This design was run with a modified .lib file in place of the original IHP SG13G2 PDK's. Gate delays, capacitances and power were changed (see the excerpt below), so these are not the results of the original IHP SG13G2. The PDK's .lef, .gds and wire RC files are unchanged.

`src/rtl/int2fp_converter_pkg.sv`:
```
// int2fp_converter_pkg: shared float format constants and converter FSM states
package int2fp_converter_pkg;
    localparam int BIT_WIDTH  = 16;
    localparam int EXP_WIDTH  = 5;
    localparam int MANT_WIDTH = 10;
    localparam int BIAS       = 2 ** (EXP_WIDTH - 1) - 1;
    typedef enum logic [1:0] {IDLE, NORM, VALID} state_t;
endpackage

```
`src/rtl/fp_pack_trunc.sv`:
```
// fp_pack_trunc: packs sign, exponent and normalized magnitude into a truncated float
module fp_pack_trunc
    import int2fp_converter_pkg::*;
#(
    parameter int P_BIT_WIDTH  = int2fp_converter_pkg::BIT_WIDTH,
    parameter int P_EXP_WIDTH  = int2fp_converter_pkg::EXP_WIDTH,
    parameter int P_MANT_WIDTH = int2fp_converter_pkg::MANT_WIDTH,
    parameter int P_INT_WIDTH  = 16
) (
    input  logic                   i_sign,
    input  logic [P_EXP_WIDTH-1:0] i_exp,
    input  logic [P_INT_WIDTH-1:0] i_mag,
    output logic [P_BIT_WIDTH-1:0] o_data,
    output logic                   o_inexact
);
    // an unnormalized (zero) magnitude packs to +0 rather than a bogus exponent
    logic w_norm;
    assign w_norm    = i_mag[P_INT_WIDTH-1];
    assign o_data    = {i_sign & w_norm, i_exp & {P_EXP_WIDTH{w_norm}},
                        i_mag[P_INT_WIDTH-2 -: P_MANT_WIDTH]};
    assign o_inexact = |i_mag[P_INT_WIDTH-P_MANT_WIDTH-2:0];
endmodule

```
`src/rtl/int2fp_converter.sv`:
```
// int2fp_converter: serial signed-integer to float converter, one normalize shift per cycle
module int2fp_converter
    import int2fp_converter_pkg::*;
#(
    parameter int BIT_WIDTH  = int2fp_converter_pkg::BIT_WIDTH,
    parameter int EXP_WIDTH  = int2fp_converter_pkg::EXP_WIDTH,
    parameter int MANT_WIDTH = int2fp_converter_pkg::MANT_WIDTH,
    parameter int INT_WIDTH  = 16
) (
    input  logic                 clk,
    input  logic                 rst_n,
    input  logic                 in_valid,
    output logic                 in_ready,
    input  logic [INT_WIDTH-1:0] in_data,
    output logic                 out_valid,
    input  logic                 out_ready,
    output logic [BIT_WIDTH-1:0] out_data,
    output logic                 out_inexact
);
    localparam int EXP_BIAS = 2 ** (EXP_WIDTH - 1) - 1;
    localparam logic [EXP_WIDTH-1:0] EXP_INIT = EXP_WIDTH'(INT_WIDTH - 1 + EXP_BIAS);
    if (INT_WIDTH <= MANT_WIDTH + 1 || INT_WIDTH - 1 + EXP_BIAS >= 2 ** EXP_WIDTH - 1 ||
        BIT_WIDTH != 1 + EXP_WIDTH + MANT_WIDTH) begin : g_bad_params
        $error("int2fp_converter: unsupported parameter combination");
    end
    state_t                 r_state, w_next;
    logic                   r_sign;
    logic [INT_WIDTH-1:0]   r_mag;
    logic [EXP_WIDTH-1:0]   r_exp;
    logic [BIT_WIDTH-1:0]   r_data;
    logic                   r_inexact;
    logic [INT_WIDTH-1:0]   w_abs;
    logic [BIT_WIDTH-1:0]   w_data;
    logic                   w_inexact;
    logic                   w_accept;
    assign w_abs       = in_data[INT_WIDTH-1] ? -in_data : in_data;
    assign w_accept    = (r_state == IDLE) && in_valid;
    assign in_ready    = (r_state == IDLE);
    assign out_valid   = (r_state == VALID);
    assign out_data    = r_data;
    assign out_inexact = r_inexact;
    fp_pack_trunc #(
        .P_BIT_WIDTH (BIT_WIDTH),
        .P_EXP_WIDTH (EXP_WIDTH),
        .P_MANT_WIDTH(MANT_WIDTH),
        .P_INT_WIDTH (INT_WIDTH)
    ) u_pack (
        .i_sign   (r_sign),
        .i_exp    (r_exp),
        .i_mag    (r_mag),
        .o_data   (w_data),
        .o_inexact(w_inexact)
    );
    always_comb begin
        w_next = r_state;
        case (r_state)
            IDLE:    w_next = in_valid ? ((w_abs == '0) ? VALID : NORM) : IDLE;
            NORM:    w_next = r_mag[INT_WIDTH-1] ? VALID : NORM;
            VALID:   w_next = out_ready ? IDLE : VALID;
            default: w_next = IDLE;
        endcase
    end
    always_ff @(posedge clk) begin
        if (!rst_n) begin
            r_state   <= IDLE;
            r_sign    <= 1'b0;
            r_mag     <= '0;
            r_exp     <= '0;
            r_data    <= '0;
            r_inexact <= 1'b0;
        end else begin
            r_state <= w_next;
            if (w_accept) begin
                r_sign <= in_data[INT_WIDTH-1];
                r_mag  <= w_abs;
                r_exp  <= EXP_INIT;
                if (w_abs == '0) begin
                    r_data    <= '0;
                    r_inexact <= 1'b0;
                end
            end
            if (r_state == NORM) begin
                if (r_mag[INT_WIDTH-1]) begin
                    r_data    <= w_data;
                    r_inexact <= w_inexact;
                end else begin
                    r_mag <= r_mag << 1;
                    r_exp <= r_exp - 1'b1;
                end
            end
        end
    end
endmodule

```
`config.mk`:
```
export PLATFORM = ihp-sg13g2
export DESIGN_NAME = int2fp_converter
export DESIGN_NICKNAME = d
export VERILOG_FILES = /design/src/rtl/int2fp_converter_pkg.sv /design/src/rtl/fp_pack_trunc.sv /design/src/rtl/int2fp_converter.sv
export SDC_FILE = /design/constraint.sdc
export NUM_CORES = 1
export LEC_CHECK = 0
export ABC_AREA = 1
export BUFFER_PORTS_ARGS = -buffer_cell sg13g2_buf_2
export CORE_MARGIN = 35
export CORE_UTILIZATION = 60
export DETAILED_ROUTE_END_ITERATION = 8
export GPL_TIMING_DRIVEN = 0
export LIB_FILES = /design/modified/sg13g2_stdcell_typ_1p20V_25C.lib
export PLACE_DENSITY = 0.95
export SYNTH_ARGS = -nofsm -noshare
export SYNTH_HDL_FRONTEND = slang
export SYNTH_SLANG_ARGS = --single-unit
export TNS_END_PERCENT = 1
```
`constraint.sdc`:
```
create_clock -name clk -period 4.4 [get_ports clk]
set_input_delay 0.88 -clock clk [delete_from_list [all_inputs] [get_ports clk]]
set_output_delay 0.88 -clock clk [all_outputs]
set_load 0.02 [all_outputs]
```
`ihp-sg13g2_excerpts/config.mk`:
```
# Excerpt of ihp-sg13g2/config.mk
# The design's config.mk overrides what is set with ?=.
export DONT_USE_CELLS += \
sg13g2_lgcp_1 \
sg13g2_sighold \
sg13g2_slgcp_1 \
sg13g2_dfrbp_2
export MIN_ROUTING_LAYER    ?= Metal2
export MAX_ROUTING_LAYER    ?= Metal5
```
`ihp-sg13g2_excerpts/tech.lef`:
```
# Excerpt of ihp-sg13g2/lef/sg13g2_tech.lef
LAYER Metal2
  TYPE ROUTING ;
  DIRECTION VERTICAL ;
  PITCH 0.48 ;
  WIDTH 0.20 ;
END Metal2
LAYER Metal3
  TYPE ROUTING ;
  DIRECTION HORIZONTAL ;
  PITCH 0.42 ;
  WIDTH 0.20 ;
END Metal3
LAYER Metal4
  TYPE ROUTING ;
  DIRECTION VERTICAL ;
  PITCH 0.48 ;
  WIDTH 0.20 ;
END Metal4
LAYER Metal5
  TYPE ROUTING ;
  DIRECTION HORIZONTAL ;
  PITCH 0.42 ;
  WIDTH 0.20 ;
END Metal5
# Excerpt of ihp-sg13g2/lef/sg13g2_stdcell.lef
SITE CoreSite
  CLASS CORE ;
  SIZE 0.48 BY 3.78 ;
END CoreSite
```
`ihp-sg13g2_excerpts/setRC.tcl`:
```
# Excerpt of ihp-sg13g2/setRC.tcl
# kohm/um and pF/um, for estimates until the routed wires are extracted.
set_layer_rc -layer Metal2 -resistance 2.53519E-03 -capacitance 1.69121E-04
set_layer_rc -layer Metal3 -resistance 1.54329E-03 -capacitance 1.82832E-04
set_layer_rc -layer Metal4 -resistance 6.31424E-04 -capacitance 1.66454E-04
set_layer_rc -layer Metal5 -resistance 6.84051E-04 -capacitance 8.57431E-05
set_wire_rc -signal -resistance 2.07259E-03 -capacitance 1.73072E-04
set_wire_rc -clock -resistance 2.48603E-03 -capacitance 1.44812E-04
```
`ihp-sg13g2_excerpts/modified/cells.lib`:
```
/* modified .lib: these are not the original PDK's values */
/* An excerpt, not the whole library; the values are the modified ones that the flow read. It holds,
   for a selection of cell families, the type with the most instances after synthesis (run 1). It
   also covers part of the worst setup path after synthesis (run 1). Delay tables are given for some
   arcs of that path, cut to the rows and columns near its slews and loads. Further tables are
   examples, with their first few index points only. Other cells, attributes and tables are omitted.
   */
/* /design/modified/sg13g2_stdcell_typ_1p20V_25C.lib (modified) */
library (sg13g2_stdcell_typ_1p20V_25C) {
  delay_model : table_lookup;
  capacitive_load_unit (1,pf);
  leakage_power_unit : "1pW";
  time_unit : "1ns";
  voltage_unit : "1V";
  input_threshold_pct_fall : 50;
  input_threshold_pct_rise : 50;
  nom_voltage : 1.2;
  output_threshold_pct_fall : 50;
  output_threshold_pct_rise : 50;
  slew_lower_threshold_pct_fall : 20;
  slew_lower_threshold_pct_rise : 20;
  slew_upper_threshold_pct_fall : 80;
  slew_upper_threshold_pct_rise : 80;
  power_lut_template (POWER_7x7ds1) {
    variable_1 : input_transition_time;
    variable_2 : total_output_net_capacitance;
  }
  lu_table_template (TIMING_DELAY_7x7ds1) {
    variable_1 : input_net_transition;
    variable_2 : total_output_net_capacitance;
  }
  power_lut_template (passive_POWER_7x1ds1) {
    variable_1 : input_transition_time;
  }
  cell (sg13g2_a21oi_1) {
    area : 9.072;
    cell_leakage_power : 78.9891;
    pin (Y) {
      direction : "output";
      function : "!((A1*A2)+B1)";
      timing () {
        related_pin : "A1";
        timing_sense : negative_unate;
        timing_type : combinational;
        cell_rise (TIMING_DELAY_7x7ds1) {
          index_1 ("0.0186, 0.0966, 0.174");
          index_2 ("0.001, 0.0234, 0.039");
          values ( \
            "0.0487866, 0.185851, 0.279485", \
            "0.0755537, 0.219608, 0.313684", \
            "0.0902061, 0.24799, 0.343262" \
          );
        }
      }
    }
    pin (A1) {
      direction : "input";
      capacitance : 0.00316462;
      rise_capacitance : 0.00313522;
      fall_capacitance : 0.00319402;
    }
    pin (A2) {
      direction : "input";
      capacitance : 0.00320196;
      rise_capacitance : 0.00325061;
      fall_capacitance : 0.00315332;
    }
    pin (B1) {
      direction : "input";
      capacitance : 0.0030222;
      rise_capacitance : 0.00309624;
      fall_capacitance : 0.00294818;
    }
  }
  cell (sg13g2_and3_1) {
    area : 12.7008;
    cell_leakage_power : 152.528;
    pin (X) {
      direction : "output";
      function : "(A*B*C)";
      timing () {
        related_pin : "A";
        timing_sense : positive_unate;
        timing_type : combinational;
        cell_rise (TIMING_DELAY_7x7ds1) {
          index_1 ("0.0186, 0.0966");
          index_2 ("0.001, 0.0234, 0.039");
          values ( \
            "0.142043, 0.261503, 0.330964", \
            "0.192286, 0.312552, 0.382469" \
          );
        }
      }
    }
    pin (A) {
      direction : "input";
      capacitance : 0.00225679;
      rise_capacitance : 0.00225045;
      fall_capacitance : 0.00226312;
    }
    pin (B) {
      direction : "input";
      capacitance : 0.00223782;
      rise_capacitance : 0.00227531;
      fall_capacitance : 0.00220034;
    }
    pin (C) {
      direction : "input";
      capacitance : 0.00224501;
      rise_capacitance : 0.00229318;
      fall_capacitance : 0.00219683;
    }
  }
  cell (sg13g2_buf_1) {
    area : 7.2576;
    cell_leakage_power : 84.9441;
    pin (X) {
      direction : "output";
      function : "A";
    }
    pin (A) {
      direction : "input";
      capacitance : 0.00208232;
      rise_capacitance : 0.00210931;
      fall_capacitance : 0.00205533;
    }
  }
  cell (sg13g2_buf_8) {
    area : 23.5872;
    pin (X) {
      direction : "output";
      function : "A";
      timing () {
        related_pin : "A";
        timing_sense : positive_unate;
        timing_type : combinational;
        cell_rise (TIMING_DELAY_7x7ds1) {
          index_1 ("0.174, 0.3294");
          index_2 ("0.001, 0.1872");
          values ( \
            "0.1372, 0.225337", \
            "0.178459, 0.271773" \
          );
        }
      }
    }
    pin (A) {
      direction : "input";
      capacitance : 0.00788052;
      rise_capacitance : 0.00801214;
      fall_capacitance : 0.0077489;
    }
  }
  cell (sg13g2_dfrbpq_1) {
    area : 48.9888;
    cell_leakage_power : 653.46;
    pin (Q) {
      direction : "output";
      function : "IQ";
      timing () {
        related_pin : "CLK";
        timing_sense : non_unate;
        timing_type : rising_edge;
        cell_rise (TIMING_DELAY_7x7ds1) {
          index_1 ("0.0186, 0.0966");
          index_2 ("0.001, 0.0234, 0.039");
          values ( \
            "0.151623, 0.214909, 0.256926", \
            "0.188067, 0.251911, 0.29404" \
          );
        }
      }
    }
    pin (CLK) {
      direction : "input";
      capacitance : 0.00235423;
      rise_capacitance : 0.00252395;
      fall_capacitance : 0.00215622;
      internal_power () {
        rise_power (passive_POWER_7x1ds1) {
          index_1 ("0.0186, 0.0966, 0.174");
          values ( \
            "0.0104945, 0.0101275, 0.0101526" \
          );
        }
      }
    }
    pin (D) {
      direction : "input";
      capacitance : 0.00120668;
      rise_capacitance : 0.0011981;
      fall_capacitance : 0.00121526;
    }
    pin (RESET_B) {
      direction : "input";
      capacitance : 0.00432366;
      rise_capacitance : 0.0043321;
      fall_capacitance : 0.00431662;
    }
    ff (IQ,IQN) {
      clear : "RESET_B'";
      clocked_on : "CLK";
      next_state : "D";
    }
  }
  cell (sg13g2_inv_1) {
    area : 5.4432;
    cell_leakage_power : 58.593;
    pin (Y) {
      direction : "output";
      function : "!(A)";
      timing () {
        related_pin : "A";
        timing_sense : negative_unate;
        timing_type : combinational;
        cell_rise (TIMING_DELAY_7x7ds1) {
          index_1 ("0.0186, 0.0966, 0.174");
          index_2 ("0.001, 0.0234");
          values ( \
            "0.0224155, 0.0925376", \
            "0.0434184, 0.138843", \
            "0.0539106, 0.175523" \
          );
        }
      }
      internal_power () {
        related_pin : "A";
        rise_power (POWER_7x7ds1) {
          index_1 ("0.0186, 0.0966, 0.174");
          index_2 ("0.001, 0.0234, 0.039");
          values ( \
            "0.00232311, 0.00298737, 0.00297824", \
            "0.00232242, 0.0026176, 0.00273489", \
            "0.00260314, 0.00253238, 0.00260323" \
          );
        }
      }
    }
    pin (A) {
      direction : "input";
      capacitance : 0.00272408;
      rise_capacitance : 0.00277324;
      fall_capacitance : 0.00267492;
    }
  }
  cell (sg13g2_nand2_1) {
    area : 7.2576;
    cell_leakage_power : 86.9328;
    pin (Y) {
      direction : "output";
      function : "!(A*B)";
    }
    pin (A) {
      direction : "input";
      capacitance : 0.00219331;
      rise_capacitance : 0.00222501;
      fall_capacitance : 0.00216161;
    }
    pin (B) {
      direction : "input";
      capacitance : 0.00226337;
      rise_capacitance : 0.00235298;
      fall_capacitance : 0.00217375;
    }
  }
  cell (sg13g2_nand3_1) {
    area : 9.072;
    pin (Y) {
      direction : "output";
      function : "!(A*B*C)";
      timing () {
        related_pin : "A";
        timing_sense : negative_unate;
        timing_type : combinational;
        cell_fall (TIMING_DELAY_7x7ds1) {
          index_1 ("0.0966, 0.174");
          index_2 ("0.001, 0.0234");
          values ( \
            "0.0735858, 0.230106", \
            "0.0907712, 0.267469" \
          );
        }
      }
    }
    pin (A) {
      direction : "input";
      capacitance : 0.00218863;
      rise_capacitance : 0.00221596;
      fall_capacitance : 0.00216129;
    }
    pin (B) {
      direction : "input";
      capacitance : 0.00228721;
      rise_capacitance : 0.00236733;
      fall_capacitance : 0.00220709;
    }
    pin (C) {
      direction : "input";
      capacitance : 0.00226417;
      rise_capacitance : 0.00235619;
      fall_capacitance : 0.00217215;
    }
  }
  cell (sg13g2_nand4_1) {
    area : 10.8864;
    pin (Y) {
      direction : "output";
      function : "!(A*B*C*D)";
      timing () {
        related_pin : "A";
        timing_sense : negative_unate;
        timing_type : combinational;
        cell_fall (TIMING_DELAY_7x7ds1) {
          index_1 ("0.0186, 0.0966, 0.174");
          index_2 ("0.001, 0.0234, 0.039");
          values ( \
            "0.0605707, 0.250383, 0.380238", \
            "0.0882808, 0.285671, 0.416013", \
            "0.107805, 0.32091, 0.452072" \
          );
        }
      }
    }
    pin (A) {
      direction : "input";
      capacitance : 0.00218198;
      rise_capacitance : 0.00220588;
      fall_capacitance : 0.00215808;
    }
    pin (B) {
      direction : "input";
      capacitance : 0.00228786;
      rise_capacitance : 0.0023613;
      fall_capacitance : 0.0022144;
    }
    pin (C) {
      direction : "input";
      capacitance : 0.00230209;
      rise_capacitance : 0.0023852;
      fall_capacitance : 0.00221899;
    }
    pin (D) {
      direction : "input";
      capacitance : 0.0022795;
      rise_capacitance : 0.00237217;
      fall_capacitance : 0.00218684;
    }
  }
  cell (sg13g2_nor2b_1) {
    area : 9.072;
    cell_leakage_power : 115.93;
    pin (Y) {
      direction : "output";
      function : "!(A+!B_N)";
      timing () {
        related_pin : "A";
        timing_sense : negative_unate;
        timing_type : combinational;
        cell_fall (TIMING_DELAY_7x7ds1) {
          index_1 ("0.0186, 0.0966, 0.174");
          index_2 ("0.001, 0.0234");
          values ( \
            "0.0207717, 0.0700269", \
            "0.0409252, 0.113799", \
            "0.0517572, 0.146443" \
          );
        }
      }
      internal_power () {
        related_pin : "B_N";
        rise_power (POWER_7x7ds1) {
          index_1 ("0.0186, 0.0966");
          index_2 ("0.001, 0.0234, 0.039");
          values ( \
            "0.00667974, 0.0069358, 0.00691751", \
            "0.00652721, 0.00685497, 0.00699839" \
          );
        }
      }
    }
    pin (A) {
      direction : "input";
      capacitance : 0.00263113;
      rise_capacitance : 0.00269764;
      fall_capacitance : 0.00256462;
    }
    pin (B_N) {
      direction : "input";
      capacitance : 0.00203934;
      rise_capacitance : 0.00206652;
      fall_capacitance : 0.00201217;
    }
  }
  cell (sg13g2_nor2b_2) {
    area : 12.7008;
    pin (Y) {
      direction : "output";
      function : "!(A+!B_N)";
      timing () {
        related_pin : "A";
        timing_sense : negative_unate;
        timing_type : combinational;
        cell_rise (TIMING_DELAY_7x7ds1) {
          index_1 ("0.0186, 0.0966");
          index_2 ("0.001, 0.0468");
          values ( \
            "0.0291858, 0.158572", \
            "0.04874, 0.192131" \
          );
        }
      }
    }
    pin (A) {
      direction : "input";
      capacitance : 0.00510449;
      rise_capacitance : 0.00524518;
      fall_capacitance : 0.0049638;
    }
    pin (B_N) {
      direction : "input";
      capacitance : 0.00241242;
      rise_capacitance : 0.00245252;
      fall_capacitance : 0.00237233;
    }
  }
  cell (sg13g2_nor3_2) {
    area : 16.3296;
    pin (Y) {
      direction : "output";
      function : "!(A+B+C)";
      timing () {
        related_pin : "C";
        timing_sense : negative_unate;
        timing_type : combinational;
        cell_fall (TIMING_DELAY_7x7ds1) {
          index_1 ("0.0186, 0.0966");
          index_2 ("0.001, 0.0468");
          values ( \
            "0.02082, 0.0712869", \
            "0.041221, 0.115388" \
          );
        }
      }
    }
    pin (A) {
      direction : "input";
      capacitance : 0.00518372;
      rise_capacitance : 0.00512452;
      fall_capacitance : 0.00524292;
    }
    pin (B) {
      direction : "input";
      capacitance : 0.00517662;
      rise_capacitance : 0.00517513;
      fall_capacitance : 0.0051781;
    }
    pin (C) {
      direction : "input";
      capacitance : 0.00501466;
      rise_capacitance : 0.00516884;
      fall_capacitance : 0.00486049;
    }
  }
  cell (sg13g2_o21ai_1) {
    area : 9.072;
    cell_leakage_power : 139.304;
    pin (Y) {
      direction : "output";
      function : "!((A1+A2)*B1)";
      timing () {
        related_pin : "A1";
        timing_sense : negative_unate;
        timing_type : combinational;
        cell_rise (TIMING_DELAY_7x7ds1) {
          index_1 ("0.0186, 0.0966");
          index_2 ("0.001, 0.0234");
          values ( \
            "0.0568153, 0.190083", \
            "0.0810461, 0.217627" \
          );
        }
      }
    }
    pin (A1) {
      direction : "input";
      capacitance : 0.00394471;
      rise_capacitance : 0.00405309;
      fall_capacitance : 0.00383634;
    }
    pin (A2) {
      direction : "input";
      capacitance : 0.0039085;
      rise_capacitance : 0.00412722;
      fall_capacitance : 0.00368978;
    }
    pin (B1) {
      direction : "input";
      capacitance : 0.00375527;
      rise_capacitance : 0.00386056;
      fall_capacitance : 0.00364998;
    }
  }
  cell (sg13g2_or4_1) {
    area : 14.5152;
    cell_leakage_power : 116.662;
    pin (X) {
      direction : "output";
      function : "(A+B+C+D)";
      timing () {
        related_pin : "A";
        timing_sense : positive_unate;
        timing_type : combinational;
        cell_rise (TIMING_DELAY_7x7ds1) {
          index_1 ("0.0186, 0.0966, 0.174");
          index_2 ("0.001, 0.0234, 0.039");
          values ( \
            "0.0709275, 0.144051, 0.190445", \
            "0.116162, 0.189124, 0.235534", \
            "0.147419, 0.221678, 0.267919" \
          );
        }
      }
    }
    pin (A) {
      direction : "input";
      capacitance : 0.00256197;
      rise_capacitance : 0.00257501;
      fall_capacitance : 0.00254893;
    }
    pin (B) {
      direction : "input";
      capacitance : 0.00247218;
      rise_capacitance : 0.00250693;
      fall_capacitance : 0.00243744;
    }
    pin (C) {
      direction : "input";
      capacitance : 0.00243975;
      rise_capacitance : 0.00249022;
      fall_capacitance : 0.00238929;
    }
    pin (D) {
      direction : "input";
      capacitance : 0.00235847;
      rise_capacitance : 0.0024617;
      fall_capacitance : 0.00225523;
    }
  }
  cell (sg13g2_tiehi) {
    area : 7.2576;
    cell_leakage_power : 80.1312;
    pin (L_HI) {
      direction : "output";
      function : "1";
    }
  }
  cell (sg13g2_xnor2_1) {
    area : 14.5152;
    cell_leakage_power : 159.709;
    pin (Y) {
      direction : "output";
      function : "!(A^B)";
      timing () {
        related_pin : "A";
        timing_sense : non_unate;
        timing_type : combinational;
        cell_rise (TIMING_DELAY_7x7ds1) {
          index_1 ("0.0186, 0.0966");
          index_2 ("0.001, 0.0234, 0.039");
          values ( \
            "0.0723468, 0.247932, 0.367542", \
            "0.108977, 0.290715, 0.410809" \
          );
        }
      }
    }
    pin (A) {
      direction : "input";
      capacitance : 0.00432878;
      rise_capacitance : 0.00435433;
      fall_capacitance : 0.00430322;
    }
    pin (B) {
      direction : "input";
      capacitance : 0.003918;
      rise_capacitance : 0.0039344;
      fall_capacitance : 0.0039016;
    }
  }
}
```
The following results are with the modified .lib, not the original.
* Use of the excerpt's cells after synthesis (run 1)
** Instances and area
- dfrbpq_1 :: count 41, total area 2008.5 um^2
- inv_1 :: count 41, total area 223.2 um^2
- nand2_1 :: count 28, total area 203.2 um^2
- nor2b_1 :: count 26, total area 235.9 um^2
- a21oi_1 :: count 23, total area 208.7 um^2
- o21ai_1 :: count 20, total area 181.4 um^2
- nor3_2 :: count 12, total area 196.0 um^2
- buf_1 :: count 12, total area 87.1 um^2
- nor2b_2 :: count 9, total area 114.3 um^2
- nand3_1 :: count 5, total area 45.4 um^2
- xnor2_1 :: count 3, total area 43.5 um^2
- nand4_1 :: count 3, total area 32.7 um^2
- buf_8 :: count 2, total area 47.2 um^2
- or4_1 :: count 1, total area 14.5 um^2
- and3_1 :: count 1, total area 12.7 um^2
- tiehi :: count 1, total area 7.3 um^2
- types not in the excerpt (9) :: count 65, total area 593.2 um^2
- all cells :: count 293, total area 4254.7 um^2

* Slew, load and delay along the worst setup path after synthesis (run 1)
No wires, ideal clock.
** Launch
- Path kind :: in2reg
- Arrival at the input port :: 0.8800 ns
** Arcs
- nor2_2 :: timing arc A to Y, edges fall to rise, input slew 0.0000 ns, load 0.0102 pF, cell delay 0.0577 ns, output arrival 0.9377 ns
- nand4_1 :: timing arc A to Y, edges rise to fall, input slew 0.0550 ns, load 0.0107 pF, cell delay 0.1575 ns, output arrival 1.0951 ns
- nor3_2 :: timing arc C to Y, edges fall to rise, input slew 0.1646 ns, load 0.0099 pF, cell delay 0.1199 ns, output arrival 1.2150 ns
- nand4_1 :: timing arc A to Y, edges rise to fall, input slew 0.1117 ns, load 0.0107 pF, cell delay 0.1790 ns, output arrival 1.3940 ns
- nor3_2 :: timing arc C to Y, edges fall to rise, input slew 0.1707 ns, load 0.0071 pF, cell delay 0.1082 ns, output arrival 1.5022 ns
- nand3_1 :: timing arc A to Y, edges rise to fall, input slew 0.0978 ns, load 0.0133 pF, cell delay 0.1598 ns, output arrival 1.6619 ns
- nor3_2 :: timing arc C to Y, edges fall to rise, input slew 0.1474 ns, load 0.0294 pF, cell delay 0.2071 ns, output arrival 1.8690 ns
- buf_8 :: timing arc A to X, edges rise to rise, input slew 0.2153 ns, load 0.0517 pF, cell delay 0.1725 ns, output arrival 2.0416 ns
- nor3_2 :: timing arc C to Y, edges rise to fall, input slew 0.0544 ns, load 0.0050 pF, cell delay 0.0355 ns, output arrival 2.0770 ns
- nor2b_2 :: timing arc A to Y, edges fall to rise, input slew 0.0268 ns, load 0.0027 pF, cell delay 0.0361 ns, output arrival 2.1131 ns
- nor2b_1 :: timing arc A to Y, edges rise to fall, input slew 0.0296 ns, load 0.0012 pF, cell delay 0.0241 ns, output arrival 2.1372 ns
** End of the path
- Data arrival time :: 2.1372 ns
- Data required time :: 4.2860 ns
- Setup slack :: 2.1488 ns

The following results are with the modified .lib, not the original.
==> key figures, run 1 <==
Outcome
  • Status: complete, no violations

Pwr
  • Peak supply drop: 1.40 mV
  • Power density over the cells: 158 mW/mm²
  • Clock Power Share: 0.268
  • Total Power: 815 µW
  • Register share of total power: 0.629
  • Pint: 680 µW
  • Leakage: 147 nW
  • NetSw: 135 µW
  • Comb pwr share: 0.103
  • Sw Share: 0.166

Clock network
  • CTS resizes: 0
  • # hold bufs at CTS: 0
  • Clock Tree Buf Depth: 2
  • CTS root buffer: buf_4
  • Clock sinks: 41
  • CTS tree: done
  • Latest clock arrival within the worst-skew pair: 0.26 ns
  • Num CTS Buffers: 9
  • H-tree depth reported by CTS: 3
  • Clock-pin transition on the worst setup and hold timing paths: 0.05 ns
  • Setup Fix Bufs, Post-CTS: 0

Route
  • Routed wire per std cell: 22.7 µm
  • Pre-antenna DRT Iters: 4
  • WL final: 9.07 mm
  • Initial DRC count: 123
  • ANT nets after route: 0
  • DRC: 0
  • Routed vias/inst: 5.41
  • Via count: 2163

Global routing
  • GRT overflow: 0
  • GRT Total Usage: 0.0516
  • Vias in the first global route: 2137
  • Initial antenna violation count: 0
  • Largest net degree at the start of global routing: 9
  • First-pass GRT wire length: 13.9 mm

Layout
  • N_diodes: 0
  • Final instance area: 0.00517 mm²
  • Area added between synthesis and finish: 21.6%
  • Fillcell total: 289
  • Total Nets Final: 415
  • Share of cells above drive strength 1: 0.198

STA
  • Final setup vio count: 0
  • RSZ-0062 raised after global routing: false
  • Slew HR: 0.894
  • Max Fclk: 359 MHz
  • Final hold viol count: 0
  • Setup TNS: 0 ns
  • Max Clock Skew: 0.00763 ns
  • Min Tclk post-route: 2.79 ns
  • Pins over their fanout limit: 0
  • Slew Viols, Final: 0
  • Period Utilization, post-route: 0.634
  • Worst-Margin Slew: 0.266 ns

Floorplanning
  • Row Count: 21
  • Die H: 154 µm
  • Chip Width: 154 µm
  • IO Pins: 39
  • Core Area: 0.00667 mm²
  • # Taps: 0
  • Total die area: 0.0238 mm²
  • Initial Utilization: 0.638

Worst setup path
  • Data arrival, critical path: 2.93 ns
  • Worst EP required: 4.55 ns
  • Maximum fanout along the worst path: 8
  • Slowest-stage cell, CP: buf_1
  • Critical path's top delay family: simple AND/OR/NAND/NOR gates
  • Worst-path cell chain: buf_2 -> nor2_2 -> nand4_1 -> nor3_2 -> nand4_1 -> nor3_2 -> nand3_1 -> nor3_2 -> buf_1 -> buf_8 -> buf_1 -> nor3_2 -> nor2b_2 -> nor2b_1
  • Most used cell, CP: nor3_2
  • Crit path kind: in2reg
  • Largest stage delay on the critical path: 0.25 ns
  • Crit path capture type: flip-flop
  • WP buf/inv: 4
  • Crit path launch type: input port

Synthesis
  • Unique masters post-synth: 25
  • Share of the synthesized area in the top cell type: 0.472
  • Mean Syn Cell Area: 14.5 µm²
  • Post-synth top cells: 41 x dfrbpq_1, 41 x inv_1, 28 x nand2_1
  • Cell area after synthesis: 0.00425 mm²
  • Area leader, netlist: dfrbpq_1
  • Seq/Total Area, Yosys: 0.472
  • Yosys reg bits: 41
  • Main flop type after synthesis: dfrbpq_1
  • Post-Synthesis Cells: 293
  • Top post-synthesis cells by area: dfrbpq_1 47%, nor2b_1 5.5%, nor3_1 5.3%
  • Yosys warns: 1

Place
  • HPWL after detailed placement: 7.46 mm
  • DP Area: 0.00498 mm²
  • GPL Wtd Cong: 0.506
  • PortBufs: 36

Flow run
  • Maxcap violations: 0

Min path
  • Hold Crit Class: reg2reg
## metrics by stage
step	cells	hold WS, ns	utilization	setup WS, ns
floorplan	333	0.275	-	2.15
global placement	369	0.287	0.731	1.73
detailed placement	384	0.295	0.747	1.39
CTS	400	0.308	0.776	1.67
global route	400	0.328	0.776	1.48
finish	400	0.312	0.776	1.61
## metal layers
metal,wire length [µm],global-route usage,up-vias
Metal1,-,-,1160
Metal2,5140,0.138,941
Metal3,3650,0.0753,60
Metal4,258,0,2
Metal5,14,0,-
## state kept, by name (all words and copies together), names as in the netlist
signal       cells
r_mag           16
r_state          2
r_exp            5
out_data        16
r_sign           1
out_inexact      1
## kinds of logic (layout without fill, tap and decap cells)
family          Yosys count  count (layout)  share of synthesized area
compound gates           54              54                      0.126
xor+xnor                  3               3                     0.0102
buf+inv                  56             123                     0.0857
flops                    41              41                      0.472
other cells               1              41                    0.00171
simple gates            138             138                      0.304
## worst paths after layout
path / endpoint / cells past startpoint / from / slack [ns]
hold reg to reg: r_mag[9]$_SDFF_PN0_ / 2 / r_mag[8]$_SDFF_PN0_ / 0.31
setup reg to reg: r_mag[9]$_SDFF_PN0_ / 9 / r_state[0]$_SDFF_PN0_ / 2.80
hold / removal: r_mag[9]$_SDFF_PN0_ / 2 / r_mag[8]$_SDFF_PN0_ / 0.31
setup / recovery: out_data[8]$_SDFF_PN0_ / 14 / in_data[1] / 1.61
## worst min-delay path, cell delays in order (launching register included)
cell and delay (ns):
dfrbpq_1 0.19, nor2_1 0.06, nor3_1 0.04
## power groups by stage
stage	registers, mW	logic [mW]	clock network, mW
after floorplan	0.516	0.0554	0
after global placement	0.518	0.0745	0
after detailed placement	0.519	0.0822	0
after CTS	0.512	0.0827	0.222
after global routing	0.513	0.0928	0.234
final	0.513	0.0841	0.219
## cell type report
type | count | area (µm²) | share of cell area
flip-flops and latches | 41 | 2010 | 0.388
multi-input cells | 195 | 1870 | 0.362
repair buffers | 51 | 435 | 0.0842
tie cells | 41 | 298 | 0.0575
inverters | 42 | 230 | 0.0445
clock buffers | 16 | 194 | 0.0375
plain buffers | 14 | 134 | 0.0259
## placed cells by master, fill, tap and decap left out, types with 5 or more instances in the layout
cell and n:
nor3_1 25, tiehi 41, buf_1 27, buf_4 9
nor3_2 12, nor2b_2 9, a221oi_1 5, nand2_1 28
o21ai_1 20, inv_1 41, nor2_1 24, a21oi_1 23
nor2b_1 26, buf_2 43, dfrbpq_1 41, nand3_1 5
(Power assumes the default switching activity.)
==> run 2, diff against run 1 <==
--- a/config.mk
+++ b/config.mk
@@ -5,14 +5,14 @@
 export SDC_FILE = /design/constraint.sdc
 export NUM_CORES = 1
 export LEC_CHECK = 0
-export ABC_AREA = 1
+export ABC_AREA = 0
 export BUFFER_PORTS_ARGS = -buffer_cell sg13g2_buf_2
 export CORE_MARGIN = 35
-export CORE_UTILIZATION = 60
+export CORE_UTILIZATION = 57
 export DETAILED_ROUTE_END_ITERATION = 8
 export GPL_TIMING_DRIVEN = 0
 export LIB_FILES = /design/modified/sg13g2_stdcell_typ_1p20V_25C.lib
-export PLACE_DENSITY = 0.95
+export PLACE_DENSITY = 0.91
 export SYNTH_ARGS = -nofsm -noshare
 export SYNTH_HDL_FRONTEND = slang
 export SYNTH_SLANG_ARGS = --single-unit
==> constraint.sdc (replaced) <==
create_clock -name clk -period 2.69 [get_ports clk]
set_input_delay 0.538 -clock clk [delete_from_list [all_inputs] [get_ports clk]]
set_output_delay 0.538 -clock clk [all_outputs]
set_load 0.02 [all_outputs]
The following results are with the modified .lib, not the original.
==> run 2 against run 1 <==
Against the previous run:
- count of clock-buffer cells in the layout is the same
- global-route usage grew 0.23 points
- first-iteration DRC count grew 18%
- register-to-register slack lost 1.8 ns
- worst setup slack lost 0.76 ns
- critical endpoint is now out_data[15]$_SDFF_PN0_
- routed wire length grew 8.1%
==> key figures, run 2 <==
Outcome
  • Status: complete, no violations (unchanged)

STA
  • RSZ-0062 raised after global routing: false (unchanged)
  • Setup TNS: 0 ns (unchanged)
  • Min Tclk post-route: 1.84 ns
  • Slew Viols, Final: 0 (unchanged)
  • Max Clock Skew: 0.0121 ns (was 0.00763 ns)
  • Final hold viol count: 0 (unchanged)
  • Max Fclk: 545 MHz
  • Pins over their fanout limit: 0 (unchanged)
  • Period Utilization, post-route: 0.683
  • Slew HR: 0.877 (was 0.894)
  • Final setup vio count: 0 (unchanged)
  • Worst-Margin Slew: 0.308 ns (was 0.266 ns)

Worst setup path
  • FF-to-FF setup slack: 0.95 ns (was 2.80 ns)
  • Crit path kind: in2reg (unchanged)
  • WP buf/inv: 5 (was 4)
  • Critical path's top delay family: buffers and inverters (was simple AND/OR/NAND/NOR gates)
  • Levels on crit path: 9 (was 14)
  • Worst R2R Start: r_state[1]$_SDFF_PN0_ (was r_state[0]$_SDFF_PN0_)
  • R2R cell count: 9 (unchanged)
  • Maximum fanout along the worst path: 8 (unchanged)
  • Reg2reg end: r_mag[7]$_SDFF_PN0_ (was r_mag[9]$_SDFF_PN0_)
  • Crit path launch type: input port (unchanged)
  • Worst-path cell chain: buf_2 -> nor2_2 -> buf_1 -> nand4_1 -> a221oi_1 -> buf_4 -> buf_8 -> buf_1 -> o21ai_1 (was buf_2 -> nor2_2 -> nand4_1 -> nor3_2 -> nand4_1 -> nor3_2 -> nand3_1 -> nor3_2 -> buf_1 -> buf_8 -> buf_1 -> nor3_2 -> nor2b_2 -> nor2b_1)
  • Data arrival, critical path: 1.98 ns (was 2.93 ns)
  • Crit path capture type: flip-flop (unchanged)
  • Slowest-stage cell, CP: nand4_1 (was buf_1)
  • Worst EP required: 2.83 ns (was 4.55 ns)
  • Most used cell, CP: buf_1 (was nor3_2)
  • Largest stage delay on the critical path: 0.26 ns (was 0.25 ns)

Layout
  • Share of cells above drive strength 1: 0.182 (was 0.198)
  • Area added between synthesis and finish: 21.7% (was 21.6%)
  • Most frequent cells in the layout: 46 x buf_2, 42 x nand2_1, 41 x dfrbpq_1, 41 x tiehi, 35 x o21ai_1 (was 43 x buf_2, 41 x inv_1, 41 x dfrbpq_1, 41 x tiehi, 28 x nand2_1)
  • Commonest non-fill, non-tap cell in the layout: buf_2 (unchanged)
  • Final Util: 0.733 (was 0.776)
  • N_diodes: 0 (unchanged)
  • Total Nets Final: 410 (was 415)

Global routing
  • Initial antenna violation count: 0 (unchanged)
  • Largest net degree at the start of global routing: 9 (unchanged)
  • GRT overflow: 0 (unchanged)
  • Vias in the first global route: 2331 (was 2137)
  • GRT Total Usage: 0.0540 (was 0.0516)
  • First-pass GRT wire length: 15.0 mm (was 13.9 mm)

Route
  • Pre-antenna DRT Iters: 4 (unchanged)
  • WL final: 9.80 mm (was 9.07 mm)
  • Routed vias/inst: 5.91 (was 5.41)
  • Routed wire per std cell: 24.8 µm (was 22.7 µm)
  • ANT nets after route: 0 (unchanged)
  • Initial DRC count: 145 (was 123)
  • DRC: 0 (unchanged)
  • Via count: 2336 (was 2163)

Synthesis
  • Share of the synthesized area in the top cell type: 0.459 (was 0.472)
  • Most instantiated library cell after synthesis: nand2_1
  • Post-synth top cells: 42 x nand2_1, 41 x dfrbpq_1, 35 x o21ai_1 (was 41 x dfrbpq_1, 41 x inv_1, 28 x nand2_1)
  • Post-Synthesis Cells: 284 (was 293)
  • Main flop type after synthesis: dfrbpq_1 (unchanged)
  • Yosys warns: 1 (unchanged)
  • Seq/Total Area, Yosys: 0.459 (was 0.472)
  • Yosys reg bits: 41 (unchanged)
  • Cell area after synthesis: 0.00438 mm² (was 0.00425 mm²)
  • Area leader, netlist: dfrbpq_1 (unchanged)
  • Mean Syn Cell Area: 15.4 µm² (was 14.5 µm²)
  • Unique masters post-synth: 34 (was 25)
  • Top post-synthesis cells by area: dfrbpq_1 46%, o21ai_1 7.3%, nand2_1 7.0% (was dfrbpq_1 47%, nor2b_1 5.5%, nor3_1 5.3%)

Clock network
  • Clock-pin transition on the worst setup and hold timing paths: 0.05 ns (about the same)
  • Num CTS Buffers: 9 (unchanged)
  • H-tree depth reported by CTS: 3 (unchanged)
  • CTS resizes: 0 (unchanged)
  • # hold bufs at CTS: 0 (unchanged)
  • Latest clock arrival within the worst-skew pair: 0.27 ns (was 0.26 ns)
  • Clock sinks: 41 (unchanged)
  • CTS tree: done (unchanged)
  • Clock Tree Buf Depth: 2 (unchanged)
  • CTS root buffer: buf_4 (unchanged)
  • Setup Fix Bufs, Post-CTS: 0 (unchanged)

Place
  • HPWL after detailed placement: 8.10 mm (was 7.46 mm)
  • PortBufs: 37 (was 36)
  • GPL Wtd Cong: 0.503 (was 0.506)

Min path
  • Hold Crit Class: reg2reg (unchanged)
  • Hold_sp: out_data[2]$_SDFF_PN0_ (was r_mag[8]$_SDFF_PN0_)
  • Worst Hold Path Cells: 2 (unchanged)
  • Hold path endpoint: out_data[2]$_SDFF_PN0_ (was r_mag[9]$_SDFF_PN0_)

Pwr
  • Leakage: 180 nW (was 147 nW)
  • Power density over the cells: 255 mW/mm² (was 158 mW/mm²)
  • Peak supply drop: 2.97 mV (was 1.40 mV)

Floorplanning
  • Row Count: 22 (was 21)
  • Core Area: 0.00726 mm² (was 0.00667 mm²)
  • # Taps: 0 (unchanged)
  • Initial Utilization: 0.602 (was 0.638)
  • Total die area: 0.0248 mm² (was 0.0238 mm²)
  • IO Pins: 39 (unchanged)
  • Chip Width: 158 µm (was 154 µm)
  • Die H: 158 µm (was 154 µm)

Flow run
  • Maxcap violations: 0 (unchanged)
run 2: cell types whose count changed after synthesis, sizes merged, moves of 9 or more:
| cell | change |
|---|---|
| nand2 | +14 |
| o21ai | +15 |
| nor2 | -9 |
| inv | -27 |
| nor2b | -27 |
| nand4 | +12 |
| nor3 | -28 |
run 2: cells by family after synthesis:
kind of cell	after synthesis	synth area share
other	1	0.00166
flip-flops	41	0.459
AND/OR/NAND/NOR	133	0.290
multiplexers	1	0.00415
XOR/XNOR	5	0.0166
buffers and inverters	33	0.0705
AO/OA/AOI/OAI	70	0.158
run 2: tightest hold or removal path, delay by kind of cell (launching register included):
kind / cells / cell delay, ns
flip-flops: 1 / 0.17
AO/OA/AOI/OAI: 1 / 0.04
AND/OR/NAND/NOR: 1 / 0.05
run 2: area by class of cell:
cell class | instances | area [µm²]
clock buffer | 16 | 194
inverter | 15 | 81.6
tie | 41 | 298
multi-input combinational | 209 | 2050
sequential | 41 | 2010
fill | 348 | 1940
timing repair buffer | 55 | 466
buffer | 18 | 227
run 2: worst max-delay path by stage:
stage | startpoint | to | slack, ns
after floorplan | in_data[1] | r_state[1]$_SDFF_PN0_ | 1.20
after global placement | in_data[0] | out_data[15]$_SDFF_PN0_ | 0.87
after detailed placement | in_data[4] | out_data[11]$_SDFF_PN0_ | 0.56
after CTS | in_data[4] | out_data[15]$_SDFF_PN0_ | 0.83
after global routing | in_data[4] | out_data[15]$_SDFF_PN0_ | 0.76
final | in_data[4] | out_data[15]$_SDFF_PN0_ | 0.85
run 2: report_power, final:
group	switching (mW)	total, mW	internal [mW]
clock network	0.134	0.362	0.228
logic	0.0836	0.158	0.0746
registers	0.0188	0.840	0.821
total	0.236	1.36	1.12
run 2: metal layers:
| metal | vias up | global-route usage | wire (µm) |
|---|---|---|---|
| Metal1 | 1228 | - | - |
| Metal2 | 996 | 0.135 | 4760 |
| Metal3 | 106 | 0.0844 | 4330 |
| Metal4 | 6 | 0.00217 | 684 |
| Metal5 | - | 0 | 25 |
run 2: stage by stage:
step	instance area, µm²	power [mW]	instances	hold slack [ns]	setup WS (ns)
floorplan	4670	0.947	324	0.251	1.20
global placement	5000	0.992	361	0.259	0.872
detailed placement	5130	1.01	379	0.267	0.563
CTS	5330	1.36	395	0.287	0.827
global route	5330	1.41	395	0.303	0.759
finish	5330	1.36	395	0.288	0.854
==> run 3, diff against run 2 <==
--- a/config.mk
+++ b/config.mk
@@ -5,7 +5,7 @@
 export SDC_FILE = /design/constraint.sdc
 export NUM_CORES = 1
 export LEC_CHECK = 0
-export ABC_AREA = 0
+export ABC_AREA = 1
 export BUFFER_PORTS_ARGS = -buffer_cell sg13g2_buf_2
 export CORE_MARGIN = 35
 export CORE_UTILIZATION = 57
==> constraint.sdc (replaced) <==
create_clock -name clk -period 1.9 [get_ports clk]
set_input_delay 0.38 -clock clk [delete_from_list [all_inputs] [get_ports clk]]
set_output_delay 0.38 -clock clk [all_outputs]
set_load 0.02 [all_outputs]
The following results are with the modified .lib, not the original.
==> run 3 against run 2 <==
Against the previous run:
- critical path depth is 5 higher
- sequential power is 42% higher
- register-to-register slack worse by 0.69 ns
- worst setup slack worse by 0.79 ns
- sequential share of layout area is 0.51 points higher
- core utilization is 0.24 points higher
- count of clock-buffer cells in the layout stayed put
- routed wire length is 3.8% lower
- final area is 1.3% lower
- power is 39% higher
- clock power is 40% higher
- via count is 3.9% lower
- largest cell class is now registers
- largest power group unchanged
- highest routed layer is now Metal4
==> key figures, run 3 (synthesis results as in run 1) <==
Outcome
  • Status: complete, no violations (unchanged)

Layout
  • Commonest non-fill, non-tap cell in the layout: buf_2 (unchanged)
  • Final Util: 0.736 (was 0.733)
  • Share of cells above drive strength 1: 0.199 (was 0.182)
  • N_diodes: 0 (unchanged)
  • Total Nets Final: 423 (was 410)
  • Area added between synthesis and finish: 23.5% (was 21.7%)
  • Most frequent cells in the layout: 43 x buf_2, 41 x inv_1, 41 x dfrbpq_1, 41 x tiehi, 33 x buf_1 (was 46 x buf_2, 42 x nand2_1, 41 x dfrbpq_1, 41 x tiehi, 35 x o21ai_1)

Clock network
  • Clock Tree Buf Depth: 2 (unchanged)
  • H-tree depth reported by CTS: 3 (unchanged)
  • Clock-pin transition on the worst setup and hold timing paths: 0.05 ns (about the same)
  • Clock sinks: 41 (unchanged)
  • Num CTS Buffers: 9 (unchanged)
  • # hold bufs at CTS: 0 (unchanged)
  • Latest clock arrival within the worst-skew pair: 0.26 ns (was 0.27 ns)
  • CTS tree: done (unchanged)
  • CTS root buffer: buf_4 (unchanged)

STA
  • Period Utilization, post-route: 0.969
  • Slew Viols, Final: 0 (unchanged)
  • Setup TNS: 0 ns (unchanged)
  • Max Clock Skew: 0.00367 ns (was 0.0121 ns)
  • Final setup vio count: 0 (unchanged)
  • Setup slack after layout: 0.0591 ns (was 0.854 ns)
  • Final hold viol count: 0 (unchanged)
  • Worst-Margin Slew: 0.272 ns (was 0.308 ns)
  • Pins over their fanout limit: 0 (unchanged)
  • Min Tclk post-route: 1.84 ns
  • Slew HR: 0.891 (was 0.877)
  • RSZ-0062 raised after global routing: false (unchanged)
  • Fin Hold WS: 0.314 ns (was 0.288 ns)
  • Max Fclk: 543 MHz

Global routing
  • Vias in the first global route: 2157 (was 2331)
  • GRT overflow: 0 (unchanged)
  • Largest net degree at the start of global routing: 9 (unchanged)
  • Initial antenna violation count: 0 (unchanged)
  • First-pass GRT wire length: 13.9 mm (was 15.0 mm)
  • GRT Total Usage: 0.0507 (was 0.0540)

Floorplanning
  • Initial Utilization: 0.595 (was 0.602)
  • Core Area: 0.00715 mm² (was 0.00726 mm²)
  • Chip Width: 156 µm (was 158 µm)
  • Die H: 156 µm (was 158 µm)
  • Total die area: 0.0245 mm² (was 0.0248 mm²)
  • Row Count: 22 (unchanged)
  • # Taps: 0 (unchanged)
  • IO Pins: 39 (unchanged)

Pwr
  • Peak supply drop: 3.77 mV (was 2.97 mV)
  • Leakage: 172 nW (was 180 nW)
  • Power density over the cells: 360 mW/mm² (was 255 mW/mm²)

Route
  • Routed vias/inst: 5.50 (was 5.91)
  • DRC: 0 (unchanged)
  • Initial DRC count: 172 (was 145)
  • ANT nets after route: 0 (unchanged)
  • Pre-antenna DRT Iters: 4 (unchanged)
  • WL final: 9.43 mm (was 9.80 mm)
  • WL Metal2: 5.16 mm (was 4.76 mm)
  • Routed wire per std cell: 23.1 µm (was 24.8 µm)
  • Via count: 2244 (was 2336)
  • Metal3 WL: 3.65 mm (was 4.33 mm)
  • Metal4 Wirelength: 622 µm (was 684 µm)

Place
  • Worst slack, placed: -0.608 ns (was 0.563 ns)
  • HPWL after detailed placement: 7.55 mm (was 8.10 mm)
  • GPL Wtd Cong: 0.499 (was 0.503)
  • PortBufs: 36 (was 37)

Worst setup path
  • Slowest-stage cell, CP: nand4_1 (unchanged)
  • Crit path capture type: flip-flop (unchanged)
  • Largest stage delay on the critical path: 0.19 ns (was 0.26 ns)
  • Most used cell, CP: nor3_2 (was buf_1)
  • Crit path launch type: input port (unchanged)
  • Maximum fanout along the worst path: 8 (unchanged)
  • Worst-path cell chain: buf_2 -> nor2_2 -> nand4_1 -> nor3_2 -> nand4_1 -> nor3_2 -> nand3_1 -> nor3_2 -> buf_8 -> buf_8 -> buf_4 -> nor3_2 -> nor2b_2 -> nor2b_1 (was buf_2 -> nor2_2 -> buf_1 -> nand4_1 -> a221oi_1 -> buf_4 -> buf_8 -> buf_1 -> o21ai_1)
  • Worst EP required: 2.06 ns (was 2.83 ns)
  • Crit path kind: in2reg (unchanged)
  • Data arrival, critical path: 2.00 ns (was 1.98 ns)

Flow run
  • Maxcap violations: 0 (unchanged)

Min path
  • Hold Crit Class: reg2reg (unchanged)
==> run 3: critical path, delay by kind of cell <==
| family | cells | cell delay, ns |
|---|---|---|
| buffers and inverters | 4 | 0.45 |
| AND/OR/NAND/NOR | 10 | 1.16 |
==> run 3: timing repair <==
item,CTS,global route
pin swaps,2,4
setup buffers,3,5
gates resized for setup,3,2
setup endpoints to repair,10,8
cloned,0,0
==> run 3: metal layers <==
metal,part of all wire,vias up,global-route usage
Metal5,0,-,0
Metal4,0.066,0,0
Metal3,0.39,112,0.0691
Metal2,0.55,959,0.142
Metal1,-,1173,-
==> run 3: area by class of cell <==
cell class,count,area [µm²]
Buffer,14,134
Clock buffer,16,194
Fill cell,352,1890
Inverter,42,230
Multi-Input combinational cell,195,1870
Sequential cell,41,2010
Tie cell,41,298
Timing Repair Buffer,59,517
==> run 3: report_power, final <==
part	switching [mW]	internal [mW]
combinational	0.108	0.0887
clock	0.185	0.323
sequential	0.0245	1.16
total	0.317	1.58
==> run 3: worst paths after layout <==
kind                              start                       to  slack [ns]  depth (start not counted)
setup reg to reg  r_state[0]$_SDFF_PN0_     r_mag[11]$_SDFF_PN0_        0.26                          9
setup / recovery             in_data[1]  out_data[14]$_SDFF_PN0_        0.06                         14
hold / removal      r_sign$_SDFFE_PN0P_      r_sign$_SDFFE_PN0P_        0.31                          2
hold reg to reg     r_sign$_SDFFE_PN0P_      r_sign$_SDFFE_PN0P_        0.31                          2
==> run 3: metrics by stage <==
stage                     cell area (µm²)  power (mW)  std cells
after global routing                 5260        1.96        408
after floorplan                      4550        1.32        333
final                                5260        1.89        408
after CTS                            5210        1.90        403
after global placement               4870        1.37        369
after detailed placement             4980        1.39        384
